### src/rtl/ysyx_22051013_ex_ctrl_pkg.sv
// Shared execute-stage definitions: FSM state encoding, data width, ALU select codes.
// Latency: n/a (definitions only).
// Backpressure: n/a.
package ysyx_22051013_ex_ctrl_pkg;

    localparam int YSYX_XLEN = 64;
    localparam int SEL_W     = 7;

    typedef enum logic [1:0] {
        ST_IDLE = 2'b00,
        ST_EXEC = 2'b01,
        ST_DONE = 2'b10
    } ex_state_e;

    // One-hot ALU select codes
    localparam logic [SEL_W-1:0] SEL_ADD = 7'b000_0001;
    localparam logic [SEL_W-1:0] SEL_SUB = 7'b000_0010;
    localparam logic [SEL_W-1:0] SEL_AND = 7'b000_0100;
    localparam logic [SEL_W-1:0] SEL_OR  = 7'b000_1000;
    localparam logic [SEL_W-1:0] SEL_XOR = 7'b001_0000;
    localparam logic [SEL_W-1:0] SEL_SLL = 7'b010_0000;
    localparam logic [SEL_W-1:0] SEL_LUI = 7'b100_0000;

endpackage

### src/rtl/ysyx_22051013_ex_ctrl_if.sv
// Execute-controller bus: decode handshake, ALU operand/result path, writeback handshake, redirect.
// Latency: n/a (wiring only).
// Backpressure: id_ready_o / wb_ready_i carry the valid-ready handshakes.
// Modports: ctrl = the execute controller, env = the surrounding pipeline.
interface ysyx_22051013_ex_ctrl_if
    import ysyx_22051013_ex_ctrl_pkg::*;
#(
    parameter int LAT_W = 4,
    parameter int XLEN  = YSYX_XLEN
) ();

    // decode side
    logic             id_valid_i;
    logic             id_ready_o;
    logic [XLEN-1:0]  id_pc_i;
    logic [XLEN-1:0]  id_op1_i;
    logic [XLEN-1:0]  id_op2_i;
    logic [SEL_W-1:0] id_alu_sel_i;
    logic             id_jump_i;
    logic [LAT_W-1:0] id_lat_i;

    // ALU side
    logic [XLEN-1:0]  alu_pc_o;
    logic [XLEN-1:0]  alu_op1_o;
    logic [XLEN-1:0]  alu_op2_o;
    logic [SEL_W-1:0] alu_sel_o;
    logic             alu_jump_o;
    logic [XLEN-1:0]  alu_res_i;
    logic [XLEN-1:0]  alu_jump_pc_i;
    logic             alu_pcsrc_i;

    // writeback / fetch side
    logic             wb_valid_o;
    logic             wb_ready_i;
    logic [XLEN-1:0]  wb_res_o;
    logic             redirect_o;
    logic [XLEN-1:0]  redirect_pc_o;
    logic             busy_o;

    modport ctrl (
        input  id_valid_i, id_pc_i, id_op1_i, id_op2_i, id_alu_sel_i, id_jump_i, id_lat_i,
        input  alu_res_i, alu_jump_pc_i, alu_pcsrc_i, wb_ready_i,
        output id_ready_o, alu_pc_o, alu_op1_o, alu_op2_o, alu_sel_o, alu_jump_o,
        output wb_valid_o, wb_res_o, redirect_o, redirect_pc_o, busy_o
    );

    modport env (
        output id_valid_i, id_pc_i, id_op1_i, id_op2_i, id_alu_sel_i, id_jump_i, id_lat_i,
        output alu_res_i, alu_jump_pc_i, alu_pcsrc_i, wb_ready_i,
        input  id_ready_o, alu_pc_o, alu_op1_o, alu_op2_o, alu_sel_o, alu_jump_o,
        input  wb_valid_o, wb_res_o, redirect_o, redirect_pc_o, busy_o
    );

endinterface

### src/rtl/ysyx_22051013_ex_lat_cnt.sv
// Extra-latency counter: loads a cycle count, counts down to zero and saturates there.
// Latency: zero flag reflects the registered count (load visible next cycle).
// Backpressure: none; load takes priority over decrement.
// Ports: clk, rst (sync, active-high), load/load_val, dec, zero.
module ysyx_22051013_ex_lat_cnt #(
    parameter int LAT_W = 4
) (
    input  logic             clk,
    input  logic             rst,
    input  logic             load,
    input  logic [LAT_W-1:0] load_val,
    input  logic             dec,
    output logic             zero
);

    logic [LAT_W-1:0] cnt_q;

    always_ff @(posedge clk) begin
        if (rst) begin
            cnt_q <= '0;
        end else if (load) begin
            cnt_q <= load_val;
        end else if (dec && (cnt_q != '0)) begin
            // never wraps: a decrement request at zero is ignored
            cnt_q <= cnt_q - LAT_W'(1);
        end
    end

    assign zero = (cnt_q == '0);

endmodule

### src/rtl/ysyx_22051013_ex_ctrl.sv
// Execute-stage controller: registers an op for the ALU, waits its extra latency, hands result to writeback.
// Latency: op accepted in cycle t with extra latency L gives wb_valid_o in cycle t+L+2.
// Backpressure: result held in DONE while wb_ready_i is low; decode stalls (id_ready_o low) meanwhile.
// Ports: clk, rst (sync, active-high), bus (ysyx_22051013_ex_ctrl_if.ctrl).
module ysyx_22051013_ex_ctrl
    import ysyx_22051013_ex_ctrl_pkg::*;
#(
    parameter int LAT_W = 4,
    parameter int XLEN  = YSYX_XLEN
) (
    input  logic                   clk,
    input  logic                   rst,
    ysyx_22051013_ex_ctrl_if.ctrl  bus
);

    ex_state_e        state_q;
    ex_state_e        state_d;
    logic             xfer;
    logic             redirect;
    logic             cnt_zero;

    logic [XLEN-1:0]  pc_q;
    logic [XLEN-1:0]  op1_q;
    logic [XLEN-1:0]  op2_q;
    logic [SEL_W-1:0] sel_q;
    logic             jump_q;
    logic [XLEN-1:0]  res_q;
    logic [XLEN-1:0]  rpc_q;
    logic             redir_q;

    // Redirect only in the first DONE cycle: redir_q is cleared after one DONE cycle.
    assign redirect = (state_q == ST_DONE) && redir_q;

    // A redirect cycle refuses the offered op, since it is on the wrong path.
    assign bus.id_ready_o = !rst &&
                            ((state_q == ST_IDLE) ||
                             ((state_q == ST_DONE) && bus.wb_ready_i && !redirect));
    assign xfer = bus.id_valid_i && bus.id_ready_o;

    ysyx_22051013_ex_lat_cnt #(
        .LAT_W (LAT_W)
    ) u_lat_cnt (
        .clk      (clk),
        .rst      (rst),
        .load     (xfer),
        .load_val (bus.id_lat_i),
        .dec      (state_q == ST_EXEC),
        .zero     (cnt_zero)
    );

    always_comb begin
        state_d = state_q;
        case (state_q)
            ST_IDLE: if (xfer) state_d = ST_EXEC;
            ST_EXEC: if (cnt_zero) state_d = ST_DONE;
            ST_DONE: begin
                if (xfer) begin
                    state_d = ST_EXEC;
                end else if (bus.wb_ready_i) begin
                    state_d = ST_IDLE;
                end
            end
            default: state_d = ST_IDLE;
        endcase
    end

    always_ff @(posedge clk) begin
        if (rst) begin
            state_q <= ST_IDLE;
            pc_q    <= '0;
            op1_q   <= '0;
            op2_q   <= '0;
            sel_q   <= '0;
            jump_q  <= 1'b0;
            res_q   <= '0;
            rpc_q   <= '0;
            redir_q <= 1'b0;
        end else begin
            state_q <= state_d;
            if (xfer) begin
                pc_q   <= bus.id_pc_i;
                op1_q  <= bus.id_op1_i;
                op2_q  <= bus.id_op2_i;
                sel_q  <= bus.id_alu_sel_i;
                jump_q <= bus.id_jump_i;
            end
            // Sample the combinational ALU outputs on the last EXEC cycle.
            if ((state_q == ST_EXEC) && cnt_zero) begin
                res_q   <= bus.alu_res_i;
                rpc_q   <= bus.alu_jump_pc_i;
                redir_q <= bus.alu_pcsrc_i;
            end else if (state_q == ST_DONE) begin
                redir_q <= 1'b0;
            end
        end
    end

    assign bus.alu_pc_o      = pc_q;
    assign bus.alu_op1_o     = op1_q;
    assign bus.alu_op2_o     = op2_q;
    assign bus.alu_sel_o     = sel_q;
    assign bus.alu_jump_o    = jump_q;
    assign bus.wb_valid_o    = (state_q == ST_DONE);
    assign bus.wb_res_o      = res_q;
    assign bus.redirect_o    = redirect;
    assign bus.redirect_pc_o = redirect ? rpc_q : '0;
    assign bus.busy_o        = (state_q != ST_IDLE);

endmodule

### src/flat_wrapper.sv
// flat-port wrapper written by rule: the top's interface ports become plain ports
module ysyx_22051013_ex_ctrl_flat import ysyx_22051013_ex_ctrl_pkg::*;
#(
    parameter int LAT_W = 4,
    parameter int XLEN  = YSYX_XLEN
)
  (clk, rst, bus_id_valid_i, bus_id_pc_i, bus_id_op1_i, bus_id_op2_i, bus_id_alu_sel_i, bus_id_jump_i, bus_id_lat_i, bus_alu_res_i, bus_alu_jump_pc_i, bus_alu_pcsrc_i, bus_wb_ready_i, bus_id_ready_o, bus_alu_pc_o, bus_alu_op1_o, bus_alu_op2_o, bus_alu_sel_o, bus_alu_jump_o, bus_wb_valid_o, bus_wb_res_o, bus_redirect_o, bus_redirect_pc_o, bus_busy_o);
  ysyx_22051013_ex_ctrl_if #(.LAT_W(LAT_W), .XLEN(XLEN)) bus_i ();
  input  logic clk;
  input  logic rst;
  input wire logic [$bits(bus_i.id_valid_i)-1:0] bus_id_valid_i;
  input wire logic [$bits(bus_i.id_pc_i)-1:0] bus_id_pc_i;
  input wire logic [$bits(bus_i.id_op1_i)-1:0] bus_id_op1_i;
  input wire logic [$bits(bus_i.id_op2_i)-1:0] bus_id_op2_i;
  input wire logic [$bits(bus_i.id_alu_sel_i)-1:0] bus_id_alu_sel_i;
  input wire logic [$bits(bus_i.id_jump_i)-1:0] bus_id_jump_i;
  input wire logic [$bits(bus_i.id_lat_i)-1:0] bus_id_lat_i;
  input wire logic [$bits(bus_i.alu_res_i)-1:0] bus_alu_res_i;
  input wire logic [$bits(bus_i.alu_jump_pc_i)-1:0] bus_alu_jump_pc_i;
  input wire logic [$bits(bus_i.alu_pcsrc_i)-1:0] bus_alu_pcsrc_i;
  input wire logic [$bits(bus_i.wb_ready_i)-1:0] bus_wb_ready_i;
  output wire logic [$bits(bus_i.id_ready_o)-1:0] bus_id_ready_o;
  output wire logic [$bits(bus_i.alu_pc_o)-1:0] bus_alu_pc_o;
  output wire logic [$bits(bus_i.alu_op1_o)-1:0] bus_alu_op1_o;
  output wire logic [$bits(bus_i.alu_op2_o)-1:0] bus_alu_op2_o;
  output wire logic [$bits(bus_i.alu_sel_o)-1:0] bus_alu_sel_o;
  output wire logic [$bits(bus_i.alu_jump_o)-1:0] bus_alu_jump_o;
  output wire logic [$bits(bus_i.wb_valid_o)-1:0] bus_wb_valid_o;
  output wire logic [$bits(bus_i.wb_res_o)-1:0] bus_wb_res_o;
  output wire logic [$bits(bus_i.redirect_o)-1:0] bus_redirect_o;
  output wire logic [$bits(bus_i.redirect_pc_o)-1:0] bus_redirect_pc_o;
  output wire logic [$bits(bus_i.busy_o)-1:0] bus_busy_o;
  assign bus_i.id_valid_i = bus_id_valid_i;
  assign bus_i.id_pc_i = bus_id_pc_i;
  assign bus_i.id_op1_i = bus_id_op1_i;
  assign bus_i.id_op2_i = bus_id_op2_i;
  assign bus_i.id_alu_sel_i = bus_id_alu_sel_i;
  assign bus_i.id_jump_i = bus_id_jump_i;
  assign bus_i.id_lat_i = bus_id_lat_i;
  assign bus_i.alu_res_i = bus_alu_res_i;
  assign bus_i.alu_jump_pc_i = bus_alu_jump_pc_i;
  assign bus_i.alu_pcsrc_i = bus_alu_pcsrc_i;
  assign bus_i.wb_ready_i = bus_wb_ready_i;
  assign bus_id_ready_o = bus_i.id_ready_o;
  assign bus_alu_pc_o = bus_i.alu_pc_o;
  assign bus_alu_op1_o = bus_i.alu_op1_o;
  assign bus_alu_op2_o = bus_i.alu_op2_o;
  assign bus_alu_sel_o = bus_i.alu_sel_o;
  assign bus_alu_jump_o = bus_i.alu_jump_o;
  assign bus_wb_valid_o = bus_i.wb_valid_o;
  assign bus_wb_res_o = bus_i.wb_res_o;
  assign bus_redirect_o = bus_i.redirect_o;
  assign bus_redirect_pc_o = bus_i.redirect_pc_o;
  assign bus_busy_o = bus_i.busy_o;
  ysyx_22051013_ex_ctrl #(.LAT_W(LAT_W), .XLEN(XLEN)) u_core (.clk(clk), .rst(rst), .bus(bus_i));
endmodule
### config.mk
export PLATFORM = ihp-sg13g2
export DESIGN_NAME = ysyx_22051013_ex_ctrl_flat
export DESIGN_NICKNAME = d
export VERILOG_FILES = /design/src/rtl/ysyx_22051013_ex_ctrl_pkg.sv /design/src/rtl/ysyx_22051013_ex_ctrl_if.sv /design/src/rtl/ysyx_22051013_ex_lat_cnt.sv /design/src/rtl/ysyx_22051013_ex_ctrl.sv /design/src/flat_wrapper.sv
export SDC_FILE = /design/constraint.sdc
export NUM_CORES = 1
export LEC_CHECK = 0
export BUFFER_PORTS_ARGS = -buffer_cell sg13g2_buf_2
export CAP_MARGIN = 25
export CORE_AREA = 18 18 273 225
export DETAILED_ROUTE_END_ITERATION = 10
export DIE_AREA = 0 0 291 243
export GPL_TIMING_DRIVEN = 0
export HOLD_SLACK_MARGIN = 0.08
export PLACE_DENSITY = 0.89
export SYNTH_ARGS = -nofsm -noshare
export SYNTH_HDL_FRONTEND = slang
export SYNTH_HIERARCHICAL = 1
export SYNTH_SLANG_ARGS = --single-unit
### constraint.sdc
create_clock -name clk -period 3.2 [get_ports clk]
set_input_delay 0.32 -clock clk [delete_from_list [all_inputs] [get_ports clk]]
set_output_delay 0.32 -clock clk [all_outputs]
set_load 0.01 [all_outputs]
==> out/metrics.yaml, run 1 <==
clocking:
  post-cts-setup-buffer-count: 0
  root_buffer: "buf_8"
  cts_buffers: 51
  cts_max_level: 3
  postCtsHoldBufs: 0
  cts_resized: 0
  cts_tree: "built"
  clk_latency_ns: 0.33
  clk_path_buf_depth: 3
  clock_sinks: 335
  clk_pin_slew_ns: 0.03
logic_synthesis:
  syn_area_mm2: 0.0277
  synth-seq-cells: 335
  synth.distinct_cells: 27
  synthesis.instances: 1326
  ys_warn_count: 5
  yosysSeqAreaShare_pct: 59.3
  syn_avg_cell_area_um2: 20.9
sta:
  fmax_mhz: 453
  fanout_violations: 0
  setup_violations: 0
  finalHoldViolations: 0
  fin_crit_sh_pct: 69.0
  worst_slew_pin_slew_ns: 0.712
  rsz0062_at_grt: "false"
  slew_headroom_pct: 71.6
  drv_slew: 0
  skew_ns: 0.0148
  fin_setup_tns_ns: 0
  fin_crit_ns: 2.21
  hold_slack_ns: 0.160
final_layout:
  area_growth_pct: 41.7
  seqCellArea_mm2: 0.0164
  n_fill_cell: 2058
  nets: 2811
  multi_input_area_mm2: 0.00943
  antenna_cells: 0
  drive_gt1_share_pct: 31.9
grt:
  grt_pass1_vias: 13700
  grt_max_degree: 11
  grt_overflow_total: 0
  grt_pass1_wl_um: 115000
  track_usage_pct: 14.7
  antenna_found_initial: 0
die:
  die_y_um: 243
  fp-row-count: 54
  start_util_pct: 53.3
  tap_cells: 0
  die-area_mm2: 0.0707
  pin_count: 669
  die_x_um: 291
  core-area_mm2: 0.0519
setup_path:
  path_cells: "nand2b_1 -> a21oi_2 -> nand2_2 -> buf_4 -> buf_16 -> buf_1 -> buf_16 -> buf_1 -> inv_1 -> buf_1 -> or2_1 -> a21oi_1 -> nor4_1"
  cp_data_required_time_ns: 3.40
  crit_path_end: "u_core/u_lat_cnt/cnt_q[2]"
  worstReg2RegEnd: "u_core/u_lat_cnt/cnt_q[2]"
  cp-startpoint: "u_core/redir_q"
  reg2regPathDepth: 13
  endpoint_kind: "flip-flop"
  cp_max_fo: 8
  setup.worst_path.start_class: "flip-flop"
  max_stage_delay_ns: 0.44
  r2r_slack_ns: 0.99
  worst_path_most_repeated_cell: "buf_1"
  crit_arrival_ns: 2.40
  path_class: "flip-flop to flip-flop"
  reg2reg_from: "u_core/redir_q"
  cp_slowest_cell: "buf_1"
power_and_ir_drop:
  seq_power_share_pct: 56.4
  peakVddDrop_uv: 7890
  power.net_switching_mw: 1.85
  p_leak_nw: 1130
  switching_share_pct: 17.1
  intPower_mw: 8.97
  clkPwrFrac_pct: 33.6
  powerDensity_mw_per_mm2: 276
  combPwrFrac_pct: 9.9
detailed_routing:
  via_per_inst: 5.50
  routedWlPerCell_um: 33.4
  wl_um: 82900
  drc_errors: 0
  ant_nets: 0
  drt_iter0_markers: 1253
  first_pass_iters: 5
  via_count: 13600
placement:
  hpwl_um: 67000
  io_buffers: 668
  gp_congestion: 0.650
worst_hold_path:
  min-delay-start: "bus_alu_res_i[50]"
  min_path_type: "input pin to flip-flop"
job:
  drv_cap: 0
run_status:
  outcome: "finished clean"
==> worst max-delay path, delay by kind of cell (launching register included) <==
kind,cells,cell delay (ns)
buffers and inverters,7,1.35
DFF,1,0.19
AOI/OAI and AO/OA,2,0.18
and+or+nand+nor,4,0.35
==> worst min path at each step <==
stage,to,cells after the start
4_1_cts,u_core/bus.wb_res_o[40],3
5_1_grt,u_core/bus.wb_res_o[40],3
3_5_place_dp,u_core/bus.wb_res_o[34],2
2_1_floorplan,u_core/rpc_q[0],2
3_3_place_gp,u_core/rpc_q[47],2
6_report,u_core/bus.wb_res_o[50],3
==> power groups by stage <==
stage               registers, mW  clock network [mW]  logic (mW)
floorplan                    6.17                   0       0.516
global placement             6.13                   0       0.984
detailed placement           6.15                   0        1.05
CTS                          6.10                3.64        1.06
global route                 6.12                3.79        1.15
finish                       6.11                3.64        1.08
==> registers in the layout, summed over array words and instances (netlist names), 2 cells and up <==
name and cells:
u_core/bus.wb_res_o 64, u_core/bus.alu_pc_o 64, u_core/bus.alu_op1_o 64, u_core/u_lat_cnt/cnt_q 4, u_core/state_q 2, u_core/bus.alu_op2_o 64
u_core/bus.alu_sel_o 7, u_core/rpc_q 64
==> layer usage <==
layer | routed length, µm | track usage [%] | part of all wire [%]
Metal3 | 34400 | 21.8 | 42
Metal5 | 91 | 0 | 0.11
Metal2 | 43600 | 38.0 | 53
Metal4 | 4820 | 0.963 | 5.8
==> cell usage after synthesis <==
library cell	instances	area, µm²
dfrbpq_1	335	16400
nand2_1	258	1870
nor2b_1	204	1850
mux2_1	200	3630
a21oi_1	134	1220
and2_1	66	599
buf_1	38	276
buf_16	20	907
buf_2	16	145
buf_8	13	307
buf_4	11	160
inv_1	6	32.7
nand2b_1	6	54.4
or2_1	3	27.2
a221oi_1	2	29.0
nor4_1	2	21.8
tiehi	2	14.5
a21oi_2	1	14.5
nand2_2	1	10.9
nand2b_2	1	14.5
nand3_1	1	9.07
nand3b_1	1	12.7
nor2b_2	1	12.7
nor3_1	1	9.07
nor4_2	1	21.8
o21ai_1	1	9.07
or3_1	1	12.7
==> cells by family (layout without fill, tap and decap cells) <==
group / count (synthesis) / in the layout / synth area share, %
AOI/OAI and AO/OA: 138 / 138 / 4.58
buffers and inverters: 104 / 924 / 6.60
DFF: 335 / 335 / 59.3
muxes: 200 / 200 / 13.1
other: 2 / 335 / 0.0524
and+or+nand+nor: 547 / 547 / 16.4
==> cell usage in the layout (no fill, tap or decap), types with 2 or more instances in the layout <==
master    Yosys  layout
a21oi_1     134     134
nor4_1        2       2
dfrbpq_1    335     335
buf_2        16     684
inv_1         6       7
nand2b_1      6       6
buf_8        13      22
a221oi_1      2       2
nand2_1     258     258
mux2_1      200     200
buf_16       20      68
tiehi         2     335
and2_1       66      66
buf_4        11      11
or2_1         3       3
nor2b_1     204     204
buf_1        38     132
==> layout make-up <==
| class | count | share of cell area, % |
|---|---|---|
| Timing Repair Buffer | 762 | 17.2 |
| Multi-Input combinational cell | 885 | 24.0 |
| Inverter | 6 | 0.0832 |
| Buffer | 98 | 4.57 |
| Clock inverter | 1 | 0.0139 |
| Sequential cell | 335 | 41.8 |
| Clock buffer | 57 | 6.09 |
| Tie cell | 335 | 6.20 |
==> metrics by stage <==
stage               cells  cell area (µm²)  worst slack (ns)  utilization, %  total power [mW]
global placement     2327            36200              1.51            69.6              7.12
finish               2479            39200             0.993            75.6              10.8
global route         2479            39200             0.854            75.6              11.1
detailed placement   2420            36800             0.691            70.9              7.20
CTS                  2478            39200             0.961            75.5              10.8
floorplan            1659            30100              1.80               -              6.69
Power figures use the tool's default switching activity.
==> run 2, diff against run 1 <==
--- a/config.mk
+++ b/config.mk
@@ -7,12 +7,12 @@
 export LEC_CHECK = 0
 export BUFFER_PORTS_ARGS = -buffer_cell sg13g2_buf_2
 export CAP_MARGIN = 25
-export CORE_AREA = 18 18 273 225
+export CORE_AREA = 18 18 283 233
 export DETAILED_ROUTE_END_ITERATION = 10
-export DIE_AREA = 0 0 291 243
+export DIE_AREA = 0 0 301 251
 export GPL_TIMING_DRIVEN = 0
 export HOLD_SLACK_MARGIN = 0.08
-export PLACE_DENSITY = 0.89
+export PLACE_DENSITY = 0.84
 export SYNTH_ARGS = -nofsm -noshare
 export SYNTH_HDL_FRONTEND = slang
 export SYNTH_HIERARCHICAL = 1
==> constraint.sdc (replaced) <==
create_clock -name clk -period 2.2 [get_ports clk]
set_input_delay 0.22 -clock clk [delete_from_list [all_inputs] [get_ports clk]]
set_output_delay 0.22 -clock clk [all_outputs]
set_load 0.01 [all_outputs]
==> run 2 against run 1 <==
Worst setup slack got worse by 0.86 ns. Register-to-register slack got worse by 0.86 ns. Count of clock-buffer cells in the layout unchanged. Flip-flop and latch count unchanged. Die area increased by 6.8%. Combinational power increased by 88%. Via count increased by 22%. Non-clock buffer count increased by 321. Routed wire length increased by 27%. Sequential power increased by 46%. Sequential share of layout area decreased by 4.9 points. Clock power increased by 49%. Highest routed layer unchanged.
==> out/metrics.yaml, run 2 (synthesis gave the netlist of run 1 again) <==
grt:
  grt.metal4_usage_pct: 2.74  # +1.8 points
  track_usage_pct: 17.2  # +2.5 points
  grt_max_degree: 9  # -2
  busiest_layer: "Metal2"
  grt_pass1_wl_um: 143000  # +24%
  grt_overflow_total: 0  # unchanged
  antenna_found_initial: 0  # unchanged
  use_metal2_pct: 46.0  # +8.1 points
  grtUsagemetal3_pct: 22.7  # +0.95 points
  grt_pass1_vias: 16000  # +17%
placement:
  io_buffers: 668  # unchanged
  gp_congestion: 0.652  # +0.31%
  hpwl_um: 65300  # -2.6%
  dpl-instance-area_mm2: 0.0368  # about the same
clocking:
  cts_max_level: 3  # unchanged
  clock_sinks: 335  # unchanged
  clk_latency_ns: 0.32  # about the same
  clk_path_buf_depth: 3  # unchanged
  cts_tree: "built"
  root_buffer: "buf_8"
  cts_buffers: 51  # unchanged
  clk_pin_slew_ns: 0.03  # about the same
detailed_routing:
  via_count: 16600  # +22%
  routedWlPerCell_um: 37.6  # +12%
  via_per_inst: 5.93  # +7.8%
  drc_errors: 0  # unchanged
  drt_iter0_markers: 1859  # +48%
  ant_nets: 0  # unchanged
  first_pass_iters: 5  # unchanged
  wl_um: 105000  # +27%
final_layout:
  final_area_mm2: 0.0445  # +13%
  drive_gt1_share_pct: 28.3  # -3.6 points
  nets: 3132  # +11%
  area_growth_pct: 60.7
  mostFrequentLayoutCells: "buf_2 (685), dfrbpq_1 (335), tiehi (335)"
  mostFrequentLayoutCell: "buf_2"
  antenna_cells: 0  # unchanged
setup_path:
  setup.worst_path.start_class: "flip-flop"
  reg2regPathDepth: 9  # -4
  reg2reg_from: "u_core/redir_q"
  crit_arrival_ns: 2.26  # -0.14 ns
  r2r_slack_ns: 0.13  # -0.86 ns
  cp_max_fo: 8  # unchanged
  worstReg2RegEnd: "u_core/bus.alu_op1_o[22]"
  path_class: "flip-flop to flip-flop"
  cp_data_required_time_ns: 2.39  # -1.01 ns
  endpoint_kind: "flip-flop"
worst_hold_path:
  hold_depth: 3  # unchanged
  hold_end: "u_core/u_lat_cnt/cnt_q[2]"
  min-delay-start: "bus_id_lat_i[2]"
  min_path_type: "input pin to flip-flop"
sta:
  hold_slack_ns: 0.113  # -0.0471 ns
  fin_crit_ns: 2.07  # -0.139 ns
  worst_slew_pin_slew_ns: 0.699  # -0.0131 ns
  rsz0062_at_grt: "false"
  drv_slew: 0  # unchanged
  finalHoldViolations: 0  # unchanged
  slew_headroom_pct: 72.1  # +0.52 points
  setup_violations: 0  # unchanged
  fin_crit_sh_pct: 94.0  # +25 points
  fanout_violations: 0  # unchanged
  fmax_mhz: 483  # +6.7%
  skew_ns: 0.00669  # -0.00807 ns
power_and_ir_drop:
  p_leak_nw: 1210  # +7.5%
  powerDensity_mw_per_mm2: 368  # +33%
  peakVddDrop_uv: 6010  # -24%
job:
  drv_cap: 0  # unchanged
die:
  fp-row-count: 56  # +3.7%
  tap_cells: 0  # unchanged
  die_x_um: 301  # +3.4%
  pin_count: 669  # unchanged
  die-area_mm2: 0.0756  # +6.8%
  core-area_mm2: 0.0560  # +7.8%
  start_util_pct: 49.4  # -3.9 points
  die_y_um: 251  # +3.3%
run_status:
  outcome: "finished clean"
## run 2: changes by cell type in the layout (fill, tap and decap cells not counted)
cell           delta
dlygate4sd3_1   +321
buf_1             -2
buf_2             +1
buf_4             +1
## run 2: area by class of cell
cell class,count,area [µm²]
Buffer,98,1790
Clock buffer,57,2390
Clock inverter,1,5.44
Fill cell,1826,11500
Inverter,6,32.7
Multi-Input combinational cell,885,9430
Sequential cell,335,16400
Tie cell,335,2430
Timing Repair Buffer,1083,12000
## run 2: timing repair
item / in CTS / in global routing
hold buffers: 304 / 17
pin swaps: 0 / 0
hold endpoints to repair: 304 / 17
endpoints found under the setup margin: 4 / 4
setup buffers: 0 / 0
gates resized for setup: 1 / 2
cloned: 0 / 0
## run 2: stage by stage
stage | total power [mW] | TNS, ns | util (%) | std cells | setup slack [ns]
final | 16.4 | 0 | 79.5 | 2800 | 0.131
after detailed placement | 10.5 | -0.998 | 65.8 | 2421 | -0.303
after floorplan | 9.73 | 0 | - | 1659 | 0.902
after global routing | 16.7 | 0 | 79.5 | 2800 | 0.0209
after global placement | 10.4 | 0 | 64.6 | 2327 | 0.604
after CTS | 16.0 | 0 | 78.9 | 2783 | 0.129
## run 2: worst max path at each step
stage / from / endpoint / slack [ns] / cells past startpoint
floorplan: rst / u_core/u_lat_cnt/cnt_q[2] / 0.90 / 11
global placement: rst / u_core/u_lat_cnt/cnt_q[2] / 0.60 / 12
detailed placement: rst / u_core/u_lat_cnt/cnt_q[2] / -0.30 / 15
CTS: u_core/state_q[0] / u_core/u_lat_cnt/cnt_q[2] / 0.13 / 13
global route: u_core/redir_q / u_core/bus.alu_op1_o[22] / 0.02 / 9
finish: u_core/redir_q / u_core/bus.alu_op1_o[22] / 0.13 / 9
## run 2: worst max-delay path, cell delays in order, from the launching register on
cell	delay, ns
dfrbpq_1	0.20
nand2b_1	0.09
a21oi_2	0.11
nand2_2	0.06
buf_4	0.13
buf_16	0.09
buf_1	0.53
buf_16	0.21
buf_1	0.24
mux2_1	0.27
## run 2: power by group
group,switching [mW],internal [mW]
combinational,0.878,1.15
sequential,0.166,8.74
clock,1.96,3.46
## run 2: routing by layer
layer   part of all wire (%)  wire, µm  up-vias
Metal3                    37     38700     1308
Metal5                  0.20       209        -
Metal4                    11     11300       34
Metal2                    52     55100     8041
Metal1                     -         -     7218
==> run 3, diff against run 2 <==
==> constraint.sdc (replaced) <==
create_clock -name clk -period 2.1 [get_ports clk]
set_input_delay 0.21 -clock clk [delete_from_list [all_inputs] [get_ports clk]]
set_output_delay 0.21 -clock clk [all_outputs]
set_load 0.01 [all_outputs]
==> run 3 against run 2 <==
Fmax up 4.9%. Flip-flop and latch count unchanged. Via count is 0.28% higher. Cell count up 0.39%. Cell area rose by 0.41%. Count of clock-buffer cells in the layout stayed put.
==> out/metrics.yaml, run 3 (synthesis gave the netlist of run 1 again) <==
clocking:
  clk_path_buf_depth: 3  # unchanged
  clock_sinks: 335  # unchanged
  clk_pin_slew_ns: 0.03  # about the same
  cts_max_level: 3  # unchanged
  cts_tree: "built"
  cts_buffers: 51  # unchanged
  root_buffer: "buf_8"
  post-cts-setup-buffer-count: 0  # unchanged
  clk_latency_ns: 0.33  # about the same
power_and_ir_drop:
  peakVddDrop_uv: 7930  # +32%
  p_leak_nw: 1210  # -0.24%
  powerDensity_mw_per_mm2: 383  # +4.3%
grt:
  grt_overflow_total: 0  # unchanged
  track_usage_pct: 17.4  # +0.27 points
  grt_pass1_vias: 16200  # +0.94%
  grt_max_degree: 9  # unchanged
  grt.metal4_usage_pct: 2.66  # -0.086 points
  busiest_layer: "Metal2"
  use_metal2_pct: 47.1  # +1.1 points
  grt_pass1_wl_um: 145000  # +1.5%
  grtUsagemetal3_pct: 22.9  # +0.18 points
  antenna_found_initial: 0  # unchanged
detailed_routing:
  wl_um: 105000  # -0.34%
  ant_nets: 0  # unchanged
  first_pass_iters: 5  # unchanged
  metal2_length_um: 55600  # +0.87%
  wl_metal3_um: 38800  # +0.32%
  routedWlPerCell_um: 37.3  # -0.73%
  drc_errors: 0  # unchanged
  wl_metal4_um: 10400  # -8.0%
  drt_iter0_markers: 1708  # -8.1%
  via_per_inst: 5.92  # -0.12%
  via_count: 16600  # +0.28%
setup_path:
  cp_data_required_time_ns: 2.26  # -0.13 ns
  setup.worst_path.start_class: "flip-flop"
  crit_arrival_ns: 2.13  # -0.13 ns
  max_stage_delay_ns: 0.35  # -0.18 ns
  crit_family: "buffers and inverters"
  reg2reg_from: "u_core/u_lat_cnt/cnt_q[1]"
  cp_slowest_cell: "buf_1"
  path_cells: "nor4_2 -> and2_1 -> buf_2 -> buf_8 -> buf_1 -> buf_8 -> buf_1 -> nand2_1 -> a21oi_1"
  crit_buf_inv: 5  # unchanged
  worstReg2RegEnd: "u_core/bus.wb_res_o[19]"
  path_class: "flip-flop to flip-flop"
  reg2regPathDepth: 9  # unchanged
  cp_max_fo: 8  # unchanged
  endpoint_kind: "flip-flop"
  r2r_slack_ns: 0.13  # about the same
final_layout:
  antenna_cells: 0  # unchanged
  fin_cells: 2811  # +0.39%
  mostFrequentLayoutCells: "buf_2 (687), dfrbpq_1 (335), tiehi (335)"
  area_growth_pct: 61.4
  drive_gt1_share_pct: 28.2  # -0.040 points
  n_fill_cell: 1782  # -2.4%
  nets: 3143  # +0.35%
  mostFrequentLayoutCell: "buf_2"
  fin_util_pct: 79.8  # +0.33 points
job:
  drv_cap: 0  # unchanged
sta:
  finalHoldViolations: 0  # unchanged
  hold_slack_ns: 0.103  # -0.00998 ns
  skew_ns: 0.0118  # +0.00506 ns
  rsz0062_at_grt: "false"
  fin_crit_ns: 1.97  # -0.0971 ns
  setup_violations: 0  # unchanged
  fanout_violations: 0  # unchanged
  worst_slew_pin_slew_ns: 0.435  # -0.263 ns
  fmax_mhz: 507  # +4.9%
  fin_crit_sh_pct: 93.9  # -0.15 points
  drv_slew: 0  # unchanged
  slew_headroom_pct: 82.6  # +11 points
run_status:
  outcome: "finished clean"
worst_hold_path:
  min-delay-start: "bus_wb_ready_i"
  hold_end: "u_core/state_q[1]"
  hold_depth: 3  # unchanged
  min_path_type: "input pin to flip-flop"
placement:
  dp.cells: 2421  # unchanged
  io_buffers: 668  # unchanged
  hpwl_um: 65300  # unchanged
  gp_congestion: 0.652  # unchanged
die:
  core-area_mm2: 0.0560  # unchanged
  pin_count: 669  # unchanged
  die_x_um: 301  # unchanged
  start_util_pct: 49.4  # unchanged
  die_y_um: 251  # unchanged
  fp-row-count: 56  # unchanged
  die-area_mm2: 0.0756  # unchanged
  tap_cells: 0  # unchanged
[run 3: cell count changes in the layout (fill, tap and decap cells not counted)]
cell / before / now
buf_1: 130 / 128
dlygate4sd3_1: 321 / 332
buf_2: 685 / 687
[run 3: where the power goes]
| part | total (mW) | switching, mW | internal, mW |
|---|---|---|---|
| clock | 5.66 | 2.04 | 3.62 |
| combinational | 2.13 | 0.920 | 1.21 |
| sequential | 9.34 | 0.175 | 9.16 |
| total | 17.1 | 3.13 | 14.0 |
[run 3: repair_timing]
action | in CTS | in global routing
pin swaps | 0 | 0
hold endpoints to repair | 328 | 3
endpoints found under the setup margin | 4 | 56
gates resized for setup | 1 | 4
hold buffers | 329 | 3
[run 3: worst max-delay path by stage]
stage,from,to,cells past startpoint
4_1_cts,u_core/state_q[0],u_core/u_lat_cnt/cnt_q[2],13
2_1_floorplan,rst,u_core/u_lat_cnt/cnt_q[2],11
3_3_place_gp,rst,u_core/u_lat_cnt/cnt_q[2],12
6_report,u_core/u_lat_cnt/cnt_q[1],u_core/bus.wb_res_o[19],9
3_5_place_dp,rst,u_core/u_lat_cnt/cnt_q[2],15
5_1_grt,u_core/redir_q,u_core/u_lat_cnt/cnt_q[2],13
[run 3: area by class of cell]
cell class | count | area (µm²) | area share [%]
sequential | 335 | 16400 | 36.7
timing repair buffer | 1094 | 12200 | 27.3
multi-input combinational | 885 | 9430 | 21.1
tie | 335 | 2430 | 5.44
clock buffer | 57 | 2390 | 5.35
buffer | 98 | 1790 | 4.02
inverter | 6 | 32.7 | 0.0731
clock inverter | 1 | 5.44 | 0.0122
[run 3: worst min-delay path, stage by stage]
cell and delay (ns):
buf_2 0.06, nand2b_1 0.07, a21oi_1 0.06
[run 3: through the flow]
stage                     TNS [ns]  power, mW  cell area [µm²]  setup WS, ns
after floorplan                  0       10.2            30100         0.812
after global placement           0       10.9            36200         0.514
after detailed placement     -8.28       11.0            36800        -0.393
after CTS                        0       16.8            44600        0.0288
after global routing             0       17.5            44700        0.0204
final                            0       17.1            44700         0.129
[run 3: routing by layer]
metal / vias up / part of all wire (%)
Metal3: 1255 / 37
Metal1: 7240 / -
Metal4: 32 / 9.9
Metal2: 8120 / 53
Metal5: - / 0.15
